File: src/rtl/audio_pkg.sv
// Shared definitions for the audio measurement blocks.
//   SAMPLE_W_DEF    : default sample width (two's complement)
//   PERIOD_W_DEF    : default width of period results and counters
//   WRAP_THRESH_DEF : default minimum downward step recognised as a saw wrap
//   meter_state_e   : state encoding of the saw period meter
package audio_pkg;

    localparam int          SAMPLE_W_DEF    = 24;
    localparam int          PERIOD_W_DEF    = 26;
    localparam logic [23:0] WRAP_THRESH_DEF = 24'h0FFFFF;

    typedef enum logic [1:0] {
        ST_IDLE    = 2'd0,
        ST_SEEK    = 2'd1,
        ST_MEASURE = 2'd2
    } meter_state_e;

endpackage

File: src/rtl/saw_wrap_detect.sv
// Sawtooth wrap detector: remembers the previous qualified sample and flags
// a wrap when the current qualified sample falls below it by more than
// WRAP_THRESH.
// Ports:
//   clk, rst      : clock, asynchronous active-high reset
//   clr           : forget the stored sample (meter inactive)
//   sample_valid  : qualifies sample
//   sample        : signed sawtooth sample
//   wrap          : combinational, high for a qualified sample that wraps
module saw_wrap_detect
    import audio_pkg::*;
#(
    parameter int                  SAMPLE_W    = SAMPLE_W_DEF,
    parameter logic [SAMPLE_W-1:0] WRAP_THRESH = SAMPLE_W'(WRAP_THRESH_DEF)
) (
    input  logic                       clk,
    input  logic                       rst,
    input  logic                       clr,
    input  logic                       sample_valid,
    input  logic signed [SAMPLE_W-1:0] sample,
    output logic                       wrap
);

    // Threshold zero-extended so the compare stays a positive signed value.
    localparam logic signed [SAMPLE_W:0] THRESH_EXT = $signed({1'b0, WRAP_THRESH});

    logic signed [SAMPLE_W-1:0] prev_q, prev_d;
    logic                       prev_ok_q, prev_ok_d;
    logic signed [SAMPLE_W:0]   diff;

    always_comb begin
        prev_d    = prev_q;
        prev_ok_d = prev_ok_q;
        if (clr) begin
            prev_ok_d = 1'b0;
        end else if (sample_valid) begin
            prev_d    = sample;
            prev_ok_d = 1'b1;
        end
    end

    // One extra bit so a full-scale positive-to-negative drop cannot overflow.
    always_comb begin
        diff = $signed({prev_q[SAMPLE_W-1], prev_q}) - $signed({sample[SAMPLE_W-1], sample});
        wrap = sample_valid && !clr && prev_ok_q && (diff > THRESH_EXT);
    end

    always_ff @(posedge clk or posedge rst) begin
        if (rst) begin
            prev_q    <= '0;
            prev_ok_q <= 1'b0;
        end else begin
            prev_q    <= prev_d;
            prev_ok_q <= prev_ok_d;
        end
    end

endmodule

File: src/rtl/saw_period_meter.sv
// Sawtooth period meter: counts qualified samples between successive wraps
// of a sawtooth stream and publishes the period (samples per cycle minus
// one, matching the generator's period setting).
// Ports:
//   clk, rst      : 48 MHz clock, asynchronous active-high reset
//   en            : meter enable, low returns the meter to IDLE
//   sample        : signed sawtooth sample
//   sample_valid  : qualifies sample
//   period        : last published period
//   period_valid  : one-cycle pulse when period is updated
//   locked        : high while the last two published periods matched
//   overflow      : one-cycle pulse when the sample counter saturates
module saw_period_meter
    import audio_pkg::*;
#(
    parameter int                  SAMPLE_W    = SAMPLE_W_DEF,
    parameter int                  PERIOD_W    = PERIOD_W_DEF,
    parameter logic [SAMPLE_W-1:0] WRAP_THRESH = SAMPLE_W'(WRAP_THRESH_DEF)
) (
    input  logic                       clk,
    input  logic                       rst,
    input  logic                       en,
    input  logic signed [SAMPLE_W-1:0] sample,
    input  logic                       sample_valid,
    output logic [PERIOD_W-1:0]        period,
    output logic                       period_valid,
    output logic                       locked,
    output logic                       overflow
);

    localparam logic [PERIOD_W-1:0] COUNT_MAX = '1;
    localparam logic [PERIOD_W-1:0] COUNT_ONE = PERIOD_W'(1);

    meter_state_e        state_q, state_d;
    logic [PERIOD_W-1:0] count_q, count_d;
    logic [PERIOD_W-1:0] period_q, period_d;
    logic                period_valid_q, period_valid_d;
    logic                locked_q, locked_d;
    logic                overflow_q, overflow_d;
    // Set once a period has been published in the current session, so the
    // first measurement after IDLE/overflow never compares against stale data.
    logic                pub_ok_q, pub_ok_d;

    logic                active;
    logic                clr_prev;
    logic                qual;
    logic                wrap;
    logic [PERIOD_W-1:0] measured;

    // A sample seen in the cycle en drops is ignored: the meter is leaving.
    assign active   = en && (state_q != ST_IDLE);
    assign clr_prev = !active;
    assign qual     = active && sample_valid;
    assign measured = count_q - COUNT_ONE;

    saw_wrap_detect #(
        .SAMPLE_W    (SAMPLE_W),
        .WRAP_THRESH (WRAP_THRESH)
    ) u_wrap (
        .clk          (clk),
        .rst          (rst),
        .clr          (clr_prev),
        .sample_valid (qual),
        .sample       (sample),
        .wrap         (wrap)
    );

    always_comb begin
        state_d        = state_q;
        count_d        = count_q;
        period_d       = period_q;
        period_valid_d = 1'b0;
        locked_d       = locked_q;
        overflow_d     = 1'b0;
        pub_ok_d       = pub_ok_q;

        if (!en) begin
            state_d  = ST_IDLE;
            count_d  = '0;
            locked_d = 1'b0;
            pub_ok_d = 1'b0;
        end else begin
            case (state_q)
                ST_IDLE: begin
                    state_d  = ST_SEEK;
                    count_d  = '0;
                    locked_d = 1'b0;
                    pub_ok_d = 1'b0;
                end
                ST_SEEK: begin
                    if (wrap) begin
                        state_d = ST_MEASURE;
                        count_d = COUNT_ONE;
                    end
                end
                ST_MEASURE: begin
                    // Wrap is tested first so it wins over a saturated count.
                    if (wrap) begin
                        period_d       = measured;
                        period_valid_d = 1'b1;
                        count_d        = COUNT_ONE;
                        locked_d       = pub_ok_q && (measured == period_q);
                        pub_ok_d       = 1'b1;
                    end else if (qual) begin
                        if (count_q == COUNT_MAX) begin
                            overflow_d = 1'b1;
                            locked_d   = 1'b0;
                            pub_ok_d   = 1'b0;
                            count_d    = '0;
                            state_d    = ST_SEEK;
                        end else begin
                            count_d = count_q + COUNT_ONE;
                        end
                    end
                end
                default: begin
                    state_d = ST_IDLE;
                end
            endcase
        end
    end

    always_ff @(posedge clk or posedge rst) begin
        if (rst) begin
            state_q        <= ST_IDLE;
            count_q        <= '0;
            period_q       <= '0;
            period_valid_q <= 1'b0;
            locked_q       <= 1'b0;
            overflow_q     <= 1'b0;
            pub_ok_q       <= 1'b0;
        end else begin
            state_q        <= state_d;
            count_q        <= count_d;
            period_q       <= period_d;
            period_valid_q <= period_valid_d;
            locked_q       <= locked_d;
            overflow_q     <= overflow_d;
            pub_ok_q       <= pub_ok_d;
        end
    end

    assign period       = period_q;
    assign period_valid = period_valid_q;
    assign locked       = locked_q;
    assign overflow     = overflow_q;

endmodule

File: config.mk
export PLATFORM = ihp-sg13g2
export DESIGN_NAME = saw_period_meter
export DESIGN_NICKNAME = d
export VERILOG_FILES = /design/src/rtl/audio_pkg.sv /design/src/rtl/saw_wrap_detect.sv /design/src/rtl/saw_period_meter.sv
export SDC_FILE = /design/constraint.sdc
export NUM_CORES = 1
export LEC_CHECK = 0
export BUFFER_PORTS_ARGS = -buffer_cell sg13g2_buf_1
export CORE_MARGIN = 25
export CORE_UTILIZATION = 35
export DETAILED_ROUTE_END_ITERATION = 12
export SLEW_MARGIN = 20
export SYNTH_ARGS = -nofsm -noshare
export SYNTH_HDL_FRONTEND = slang
export SYNTH_SLANG_ARGS = --single-unit
export TNS_END_PERCENT = 5
File: constraint.sdc
create_clock -name clk -period 2.5 [get_ports clk]
set_input_delay 0.5 -clock clk [delete_from_list [all_inputs] [get_ports clk]]
set_output_delay 0.5 -clock clk [all_outputs]
set_load 0.02 [all_outputs]
### Word-level counts from Yosys, hierarchy flattened

Cells that the tools add are included.

* input port bits: 28
* register bits after elaboration: 83

* magnitude comparators: 1
* eq/ne operators: 13
* reduce and logical (&&, ||, !) cells: 13
* add/sub/neg operators: 3
* multiplexer cells: 30

Operators by type and width (count)
* 26-bit 2-to-1 mux: 5
* 26-bit case mux with 3 select lines: 1
* 26-bit by 1-bit adder with 26-bit output (second input constant): 1
* 26-bit == test: 1
* 26-bit == test (second input constant): 1
* 26-bit by 1-bit subtractor with 26-bit output (second input constant): 1
* 25-bit by 21-bit > comparator with 1-bit output (second input constant): 1
* 24-bit by 24-bit subtractor with 25-bit output: 1
* 1-bit 2-to-1 mux: 16
* 2-bit 2-to-1 mux: 5
* 3-bit AND reduction: 3
* 1-bit logical AND: 6
* 3-bit by 2-bit inequality test with 1-bit output (second input constant): 2
* 3-bit inequality test (second input constant): 2
* 2-bit case mux with 3 select lines: 1
* 4-bit by 1-bit inequality test with 1-bit output (second input constant): 1
* 4-bit by 2-bit inequality test with 1-bit output (second input constant): 1
* 4-bit by 3-bit inequality test with 1-bit output (second input constant): 1
* 1-bit case mux with 2 select lines: 2
* 4-bit AND reduction: 1
* 3-bit by 1-bit inequality test with 1-bit output (second input constant): 1
* 2-bit by 1-bit == test with 1-bit output (second input constant): 1
* 2-bit == test (second input constant): 1
* 2-bit zero test: 1
* other kinds (3): 3

### Depth between registers and ports, before layout

Gate-level depths: netlist of the first run.

* depth after elaboration: 9
* depth in mapped cells: 14
* mapped depth without buffers: 10

### Modules after synthesis

Synthesis of the first run repeated with hierarchy kept, for this count alone.

* cells, all modules: 698
* area total of the unflattened synthesis: 10196.4 um^2

By module, submodules not included
* saw_period_meter: area each 7065.0 um^2, instances 1, cells an instance 498
* saw_wrap_detect: area each 3131.5 um^2, instances 1, cells an instance 200

### Least setup slack after synthesis of the first run

Ideal clock, no wire load.

* path type: input to register
* start: in sample[8]
* end: reg period_q[6], in the netlist period[6]
* stages: 13
* buffers on the path: 3
* library setup time: 0.122 ns
* slack: 0.418 ns
* arrival: 1.959 ns
* cell sequence: nor2b_1 > a221oi_1 > o21ai_1 > nor4_1 > a21o_1 > a21o_1 > a21o_1 > and4_2 > buf_8 > and2_1 > buf_8 > buf_8 > mux2_1

* longest elaborated chain between the ends: 4

RTL lines
* from (decl): RTL line saw_period_meter.sv:23 `input logic signed [SAMPLE_W-1:0] sample,`
* 24-bit by 24-bit subtractor with 25-bit output: RTL line saw_wrap_detect.sv:44 `diff = $signed({prev_q[SAMPLE_W-1], prev_q}) - $signed({sample[SAMPLE_W-1], sample});`
* 25-bit by 21-bit > comparator with 1-bit output: RTL line saw_wrap_detect.sv:45 `wrap = sample_valid && !clr && prev_ok_q && (diff > THRESH_EXT);`
* 1-bit logical AND: RTL line saw_wrap_detect.sv:45
* 3-bit AND reduction (no source line)
* to (signal assigned): RTL line saw_period_meter.sv:135 `period_q <= period_d;`
* to (decl): RTL line saw_period_meter.sv:36 `logic [PERIOD_W-1:0] period_q, period_d;`

No other way between the ends.
A chain may end at the register's enable or synchronous reset.

### Final worst setup path of the first run

* start: reg count_q[3]
* end: reg locked_q, in the netlist locked

* longest elaborated chain between the ends: 6

RTL lines
* from (decl): RTL line saw_period_meter.sv:35 `logic [PERIOD_W-1:0] count_q, count_d;`
* from (signal assigned): RTL line saw_period_meter.sv:134 `count_q <= count_d;`
* 26-bit by 1-bit subtractor with 26-bit output: RTL line saw_period_meter.sv:54 `assign measured = count_q - COUNT_ONE;`
* 26-bit == test: RTL line saw_period_meter.sv:102 `locked_d = pub_ok_q && (measured == period_q);`
* 1-bit logical AND: RTL line saw_period_meter.sv:102
* 1-bit 2-to-1 mux: RTL line saw_period_meter.sv:98 `if (wrap) begin`
* 1-bit case mux with 2 select lines: RTL line saw_period_meter.sv:83 `case (state_q)`
* 1-bit 2-to-1 mux: RTL line saw_period_meter.sv:77 `if (!en) begin`
* to (signal assigned): RTL line saw_period_meter.sv:137 `locked_q <= locked_d;`
* to (decl): RTL line saw_period_meter.sv:38 `logic locked_q, locked_d;`

Parallel ways exist; a longest one is shown, timed or not.

==> impl_results.md, run 1 <==
- Flop pwr share: 52.5%
- Number of remaining DRC errors: 0
- Root Buffer: buf_8
- PortBufs: 56
- Via count: 5186
- Fin. Hold Viols: 0
- Post-DP HPWL: 16200 um
- CP endpoint kind: flop
- Final clock skew: 0.00857 ns
- Synth top area cells: dfrbpq_1, mux2_1, nand4_1
- Tap cells: 0
- Cell Pwr Density: 312 mW/mm^2
- Sequential-to-total area share from yosys stat: 37.7%
- First-pass GRT wire length: 33600 um
- Share of cells above drive strength 1: 4.32%
- Setup CP Type: reg -> reg
- CP arrival: 2.37 ns
- Slew Viols, Final: 0
- Clock share of power: 39.0%
- Main synth FF type: dfrbpq_1
- Peak supply drop: 10.0 mV
- Avg Cell Area, Syn: 15.2 um^2
- GRT overflow: 0
- Die span in x: 225 um
- Final Critical Period: 2.20 ns
- Routed length per instance: 25.7 um
- # fillers: 1937
- Slack of the critical path: 0.301 ns
- Core region area: 0.0304 mm^2
- Initial antenna violation count: 0
- Comb power frac: 8.5%
- Vias in the first global route: 5204
- Final WL: 20800 um
- Hold slack final: 0.289 ns
- Drt pass-1 iters: 5
- # Post-CTS Setup Buffers: 0
- Hold_buf cts: 0
- Status: finished with violations
- Sw power: 0.660 mW
- TritonCTS Buffers: 17
- IO Pins: 57
- Die Area: 0.0508 mm^2
- Core Rows: 46
- Antenna Cells: 0
- Sink Count: 83
- Part of the cycle the worst path needs: 88.0%
- Iteration-0 DRC Markers: 317
- Finished Cell Area: 0.0118 mm^2
- CTS Buffer Depth: 2
- Nets: 828
- Metal3 wire length: 9110 um
- Most numerous cell in the Yosys netlist: dfrbpq_1
- Initial Util: 35.5%
- Final setup viols: 0
- Syn Std Cell Area: 0.0108 mm^2
- Largest net degree at the start of global routing: 17
- Failing checks: fanout limit
- Rel. slew slack: 88.4%
- Yosys cell types: 38
- GRT Overall Usage: 5.60%
- Gate Count Post-Synth: 708
- TNS Setup: 0 ns
- Number of routed nets with antenna violations: 0
- Worst min path class: reg -> reg
- Post-synth top area cell: dfrbpq_1
- DR vias/cell: 6.39
- Metal4 Wirelength: 504 um
- Wl on Metal2: 11200 um
- Cell-internal power: 3.01 mW
- Synthesized Nets: 736
- Pre-CTS setup slack: 0.0936 ns
- CTS tree: done
- Die Ht: 225 um
- Hold path depth: 2
- Placed inst area: 0.0109 mm^2
- Actual slew at the worst max-slew pin: 0.291 ns
- R2r worst-path depth: 11
- Post-CTS Resized: 0
- Flops & latches, synth: 83
- P&R area growth vs syn: 9.16%
- Number of max-fanout violations in the final report: 1
- Ys Warns: 1
- Clock latency on the worst-skew pair: 0.30 ns
- Most frequent cells after synthesis: dfrbpq_1, nand3_1, nand4_1
- Top-area cell type share of the netlist area: 37.7%
- Clk slew on worst S/H paths: 0.03 ns
- RSZ-0062 raised after global routing: no
- Max Cap Viol: 0
- Switch share: 18.0%
- Worst EP required: 2.67 ns
- Static Leak: 1220 nW
- Max H-tree Level: 4
- Crit path max fanout: 8
- Routability cong.: 0.478
- Startpoint types: flop
- Final Core Density: 38.7%
- Peak Freq: 455 MHz
layout by cell type (no fill, tap or decap):
master / instances
a21o_1: 9
a21oi_1: 32
a221oi_1: 6
a22oi_1: 11
and2_1: 7
and3_1: 4
and4_1: 3
and4_2: 2
buf_1: 129
buf_16: 16
buf_2: 4
buf_8: 3
dfrbpq_1: 83
inv_1: 49
mux2_1: 46
mux2_2: 2
nand2_1: 45
nand2_2: 1
nand2b_1: 33
nand2b_2: 1
nand3_1: 64
nand3b_1: 4
nand4_1: 63
nor2_1: 41
nor2_2: 1
nor2b_1: 33
nor3_1: 15
nor3_2: 1
nor4_1: 12
nor4_2: 2
o21ai_1: 35
or2_1: 3
or3_1: 3
or3_2: 1
or4_2: 1
xnor2_1: 31
xor2_1: 15
power by group through the flow:
stage | combinational [mW] | sequential (mW) | clock, mW
after floorplan | 0.241 | 1.94 | 0
after global placement | 0.306 | 1.94 | 0
after detailed placement | 0.310 | 1.94 | 0
after CTS | 0.311 | 1.93 | 1.46
after global routing | 0.348 | 1.94 | 1.51
final | 0.312 | 1.93 | 1.43
final timing paths:
kind,from,to,slack [ns]
max in group asynchronous,rst,period[19]$_DFFE_PP0P_,1.39
worst min-delay path,u_wrap.prev_ok_q$_DFFE_PP0P_,u_wrap.prev_ok_q$_DFFE_PP0P_,0.29
worst min register to register,u_wrap.prev_ok_q$_DFFE_PP0P_,u_wrap.prev_ok_q$_DFFE_PP0P_,0.29
worst max register to register,count_q[3]$_DFFE_PP0P_,locked$_DFFE_PP0P_,0.30
worst max-delay path,count_q[3]$_DFFE_PP0P_,locked$_DFFE_PP0P_,0.30
min in group asynchronous,rst,count_q[6]$_DFFE_PP0P_,0.51
worst max-delay path, stage by stage, from the launching register on:
cell and delay (ns):
dfrbpq_1 0.25, nor4_2 0.17, buf_1 0.18, nand4_1 0.24, nor3_2 0.19, a21oi_1 0.13, nor4_1 0.20, buf_1 0.13
nand3b_1 0.14, nor4_2 0.17, nand4_1 0.18, nand3_1 0.09
metal layers:
layer / track usage (%) / share of wire, %
Metal3: 8.60 / 44
Metal2: 14.4 / 54
Metal5: 0 / 0
Metal4: 0 / 2.4
through the flow:
step	std cells	power [mW]
2_1_floorplan	708	2.18
4_1_cts	811	3.69
3_5_place_dp	781	2.25
5_1_grt	811	3.79
6_report	811	3.67
3_3_place_gp	781	2.25
cell type report:
class | count | area, um^2 | share of cell area [%]
multi-input cells | 527 | 5660 | 48.1
repair buffers | 135 | 1020 | 8.67
flip-flops and latches | 83 | 4070 | 34.6
clock buffers | 17 | 749 | 6.37
clock inverters | 13 | 70.8 | 0.602
inverters | 36 | 196 | 1.67
registers in the layout, summed over array words and instances (netlist names):
register,flops
state_q,2
u_wrap.prev_ok_q,1
locked,1
pub_ok_q,1
period_valid,1
count_q,26
period,26
overflow,1
u_wrap.prev_q,24
kinds of logic after synthesis:
family,count (synthesis),synth area share (%)
muxes,48,8.12
AOI/OAI and AO/OA,93,8.62
buffers and inverters,98,9.73
xor gates and xnor gates,46,6.20
and+or+nand+nor,340,29.6
DFF,83,37.7
Power figures use the tool's default switching activity.
==> run 2: changes to the inputs <==
--- a/config.mk
+++ b/config.mk
@@ -5,10 +5,10 @@
 export SDC_FILE = /design/constraint.sdc
 export NUM_CORES = 1
 export LEC_CHECK = 0
-export BUFFER_PORTS_ARGS = -buffer_cell sg13g2_buf_1
 export CORE_MARGIN = 25
 export CORE_UTILIZATION = 35
 export DETAILED_ROUTE_END_ITERATION = 12
+export DONT_BUFFER_PORTS = 1
 export SLEW_MARGIN = 20
 export SYNTH_ARGS = -nofsm -noshare
 export SYNTH_HDL_FRONTEND = slang
==> impl_results.md, run 2 (synthesized netlist as in run 1, its figures left out) <==
- Die Ht: 225 um
- Max Cap Viol: 0
- Static Leak: 1250 nW
- Metal4 Wirelength: 364 um
- Core region area: 0.0304 mm^2
- Comb power frac: 7.7%
- Post-DP HPWL: 15700 um
- Worst min path class: reg -> reg
- Switch share: 17.5%
- Cell-internal power: 3.00 mW
- CP endpoint kind: flop
- Startpoint types: flop
- Sink Count: 83
- Non-Filler Instances: 744
- RSZ-0062 raised after global routing: no
- DR vias/cell: 6.69
- First-pass GRT wire length: 32300 um
- Rel. slew slack: 87.3%
- Vias in the first global route: 5031
- Clock share of power: 39.4%
- Pre-CTS setup slack: 0.118 ns
- Wl on Metal2: 11100 um
- PortBufs: 0
- Initial antenna violation count: 0
- Fin. Hold Viols: 0
- Die span in x: 225 um
- Clk slew on worst S/H paths: 0.03 ns
- Sw power: 0.638 mW
- CTS tree: done
- Root Buffer: buf_8
- Initial Util: 35.5%
- Routability cong.: 0.481
- Failing checks: fanout limit
- P&R area growth vs syn: 4.65%
- Worst EP required: 2.67 ns
- TNS Setup: 0 ns
- Cell Pwr Density: 323 mW/mm^2
- Iteration-0 DRC Markers: 282
- Setup CP Type: reg -> reg
- Actual slew at the worst max-slew pin: 0.319 ns
- Share of cells above drive strength 1: 4.70%
- Drt pass-1 iters: 4
- Flop pwr share: 52.9%
- Part of the cycle the worst path needs: 89.8%
- Most common cell after layout, fill and taps aside: dfrbpq_1
- Via count: 4979
- Max H-tree Level: 4
- Post-CTS Resized: 0
- Status: finished with violations
- Final WL: 20400 um
- Hold_buf cts: 0
- Final clock skew: 0.00564 ns
- Number of routed nets with antenna violations: 0
- Number of remaining DRC errors: 0
- # Post-CTS Setup Buffers: 0
- Routed length per instance: 27.4 um
- Metal3 wire length: 8930 um
- Final setup viols: 0
- Peak Freq: 445 MHz
- Clock latency on the worst-skew pair: 0.30 ns
- Final Critical Period: 2.25 ns
- Dpl cells: 714
- Antenna Cells: 0
- Core Rows: 46
- Tap cells: 0
- Most frequent cells in the layout: dfrbpq_1, nand3_1, nand4_1
- Largest net degree at the start of global routing: 29
- Peak supply drop: 15.7 mV
- Crit path max fanout: 7
- IO Pins: 57
- CTS Buffer Depth: 2
- GRT Overall Usage: 5.46%
- CP arrival: 2.42 ns
- Hold slack final: 0.288 ns
- Number of max-fanout violations in the final report: 1
- GRT overflow: 0
- Slew Viols, Final: 0
- Slack of the critical path: 0.254 ns
- TritonCTS Buffers: 17
- Nets: 761
- Die Area: 0.0508 mm^2
[run 2: cell types whose count changed in the layout (fill, tap and decap cells not counted)]
| cell | change |
|---|---|
| buf_1 | -67 |
[run 2: final timing paths]
kind                                                      to                         start  depth (start not counted)  slack (ns)
worst max register to register            locked$_DFFE_PP0P_        count_q[0]$_DFFE_PP0P_                         10        0.25
min in group asynchronous              period[6]$_DFFE_PP0P_                           rst                          1        0.50
worst max-delay path                      locked$_DFFE_PP0P_        count_q[0]$_DFFE_PP0P_                         10        0.25
worst min register to register  u_wrap.prev_ok_q$_DFFE_PP0P_  u_wrap.prev_ok_q$_DFFE_PP0P_                          2        0.29
max in group asynchronous             period[20]$_DFFE_PP0P_                           rst                          4        1.33
worst min-delay path            u_wrap.prev_ok_q$_DFFE_PP0P_  u_wrap.prev_ok_q$_DFFE_PP0P_                          2        0.29
[run 2: through the flow]
step | cell area [um^2] | total power, mW | utilization [%]
finish | 11300 | 3.64 | 37.1
detailed placement | 10500 | 2.22 | 34.4
global placement | 10500 | 2.22 | 34.4
global route | 11300 | 3.76 | 37.1
floorplan | 10800 | 2.18 | -
CTS | 11300 | 3.66 | 37.1
[run 2: final cells by class]
class	instances	area, um^2
clock buffers	17	749
clock inverters	13	70.8
fillers	1936	19100
inverters	36	196
multi-input cells	527	5660
flip-flops and latches	83	4070
repair buffers	68	533
[run 2: power by group through the flow]
stage | Combinational (mW) | Sequential [mW] | Clock, mW
2_1_floorplan | 0.241 | 1.94 | 0
3_3_place_gp | 0.280 | 1.94 | 0
3_5_place_dp | 0.281 | 1.94 | 0
4_1_cts | 0.282 | 1.93 | 1.45
5_1_grt | 0.317 | 1.93 | 1.51
6_report | 0.281 | 1.93 | 1.43
[run 2: layer usage]
metal,share of wire [%],vias to the layer above,GRT usage (%)
Metal5,0.049,-,0
Metal4,1.8,2,0
Metal3,44,84,8.60
Metal2,54,2281,13.8
Metal1,-,2612,-
[run 2: critical path, cell delays in order (launching register included)]
cell and delay [ns]:
dfrbpq_1 0.23, nor4_2 0.32, and4_1 0.31, and3_1 0.26
nand2_2 0.14, xnor2_1 0.11, mux2_1 0.17, nand3b_1 0.14
nor4_2 0.16, nand4_1 0.18, nand3_1 0.09
==> run 3: changes to the inputs <==
--- a/config.mk
+++ b/config.mk
@@ -5,8 +5,10 @@
 export SDC_FILE = /design/constraint.sdc
 export NUM_CORES = 1
 export LEC_CHECK = 0
+export CORE_ASPECT_RATIO = 0.9
 export CORE_MARGIN = 25
 export CORE_UTILIZATION = 35
+export CTS_CLUSTER_DIAMETER = 100
 export DETAILED_ROUTE_END_ITERATION = 12
 export DONT_BUFFER_PORTS = 1
 export SLEW_MARGIN = 20
==> impl_results.md, run 3 (synthesized netlist as in run 1, its figures left out) <==
- Status: finished with violations
- Failing checks: fanout limit
- Cell Pwr Density: 321 mW/mm^2
- P&R area growth vs syn: 4.95%
- RSZ-0062 raised after global routing: no
- Cell-internal power: 3.00 mW
- Wl on Metal2: 10200 um
- Metal4 Wirelength: 303 um
- Max Cap Viol: 0
- First-pass GRT wire length: 33400 um
- Final Core Density: 37.7%
- Peak Freq: 454 MHz
- Comb power frac: 7.8%
- Switch share: 17.4%
- Slew Viols, Final: 0
- Share of cells above drive strength 1: 4.38%
- Largest net degree at the start of global routing: 29
- Vias in the first global route: 5101
- Root Buffer: buf_8
- PortBufs: 0
- Fin. Hold Viols: 0
- Post-CTS Resized: 0
- Static Leak: 1220 nW
- Core region area: 0.0300 mm^2
- Core Rows: 43
- Worst EP required: 2.68 ns
- Clock latency on the worst-skew pair: 0.30 ns
- Pre-CTS setup slack: 0.162 ns
- Sw power: 0.632 mW
- Startpoint types: flop
- Initial Util: 36.0%
- Routability cong.: 0.484
- Die Area: 0.0509 mm^2
- IO Pins: 57
- R2r worst-path depth: 11
- R2R Setup Slk: 0.30 ns
- Final setup viols: 0
- Number of remaining DRC errors: 0
- Dpl cells: 723
- Crit path max fanout: 6
- Rel. slew slack: 87.8%
- Max H-tree Level: 4
- CP arrival: 2.38 ns
- Final clock skew: 0.00235 ns
- CTS tree: done
- Routed length per instance: 27.4 um
- # Post-CTS Setup Buffers: 0
- CTS Buffer Depth: 2
- CP endpoint kind: flop
- Nets: 770
- Die Ht: 216 um
- Drt pass-1 iters: 4
- Antenna Cells: 0
- Final Critical Period: 2.20 ns
- GRT overflow: 0
- Clock share of power: 39.1%
- DR vias/cell: 6.57
- TNS Setup: 0 ns
- Sink Count: 83
- Initial antenna violation count: 0
- Final WL: 20600 um
- Actual slew at the worst max-slew pin: 0.306 ns
- Slack of the critical path: 0.299 ns
- Part of the cycle the worst path needs: 88.1%
- Setup CP Type: reg -> reg
- Iteration-0 DRC Markers: 272
- Metal3 wire length: 10100 um
- Number of max-fanout violations in the final report: 1
- Clk slew on worst S/H paths: 0.03 ns
- Most frequent cells in the layout: dfrbpq_1, buf_1, nand3_1
- Number of routed nets with antenna violations: 0
- Peak supply drop: 18.1 mV
- Via count: 4948
- Worst min path class: in -> reg
- TritonCTS Buffers: 17
- Final Power: 3.63 mW
- Non-Filler Instances: 753
- Hold path depth: 2
- Tap cells: 0
- Hold_buf cts: 0
- Post-DP HPWL: 16200 um
- Die span in x: 235 um
- Flop pwr share: 53.1%
- GRT Overall Usage: 5.58%
- Most common cell after layout, fill and taps aside: dfrbpq_1
[run 3: cell count changes in the layout (fill, tap and decap cells not counted), sizes merged]
cell and delta:
buf +9
[run 3: stage by stage]
step,area (um^2),hold slack [ns]
2_1_floorplan,10800,0.266
3_3_place_gp,10500,0.281
3_5_place_dp,10500,0.292
4_1_cts,11300,0.282
5_1_grt,11300,0.278
6_report,11300,0.299
[run 3: worst max-delay path: stages, from the launching register on]
cell      delay, ns
dfrbpq_1       0.23
nor4_2         0.31
and4_1         0.29
nand3_1        0.19
nor3_1         0.14
nor3_1         0.10
nor4_1         0.20
buf_1          0.14
nand3b_1       0.11
nor4_2         0.17
nand4_1        0.14
nand3_1        0.06
[run 3: path summary, 6_finish.rpt]
| kind | from | end |
|---|---|---|
| worst max-delay path | count_q[1]$_DFFE_PP0P_ | locked$_DFFE_PP0P_ |
| worst min-delay path | sample[12] | u_wrap.prev_q[12]$_DFFE_PP0P_ |
| worst max register to register | count_q[1]$_DFFE_PP0P_ | locked$_DFFE_PP0P_ |
| worst min register to register | u_wrap.prev_ok_q$_DFFE_PP0P_ | u_wrap.prev_ok_q$_DFFE_PP0P_ |
| max in group asynchronous | rst | period[14]$_DFFE_PP0P_ |
| min in group asynchronous | rst | u_wrap.prev_q[3]$_DFFE_PP0P_ |
[run 3: power by group through the flow]
| stage | sequential, mW | clock [mW] | combinational [mW] |
|---|---|---|---|
| after floorplan | 1.94 | 0 | 0.241 |
| after global placement | 1.94 | 0 | 0.281 |
| after global routing | 1.94 | 1.51 | 0.323 |
| after CTS | 1.93 | 1.45 | 0.284 |
| final | 1.93 | 1.42 | 0.284 |
| after detailed placement | 1.94 | 0 | 0.282 |
[run 3: final cells by class]
| cell class | instances | area (um^2) |
|---|---|---|
| fill | 1911 | 18700 |
| clock buffer | 17 | 749 |
| sequential | 83 | 4070 |
| inverter | 36 | 196 |
| timing repair buffer | 77 | 566 |
| clock inverter | 13 | 70.8 |
| multi-input combinational | 527 | 5660 |
[run 3: per-layer routing]
layer	global-route usage, %	up-vias	share of wire, %
Metal5	0	-	0
Metal3	9.88	65	49
Metal2	12.7	2250	49
Metal4	0.0169	0	1.5
Metal1	-	2633	-
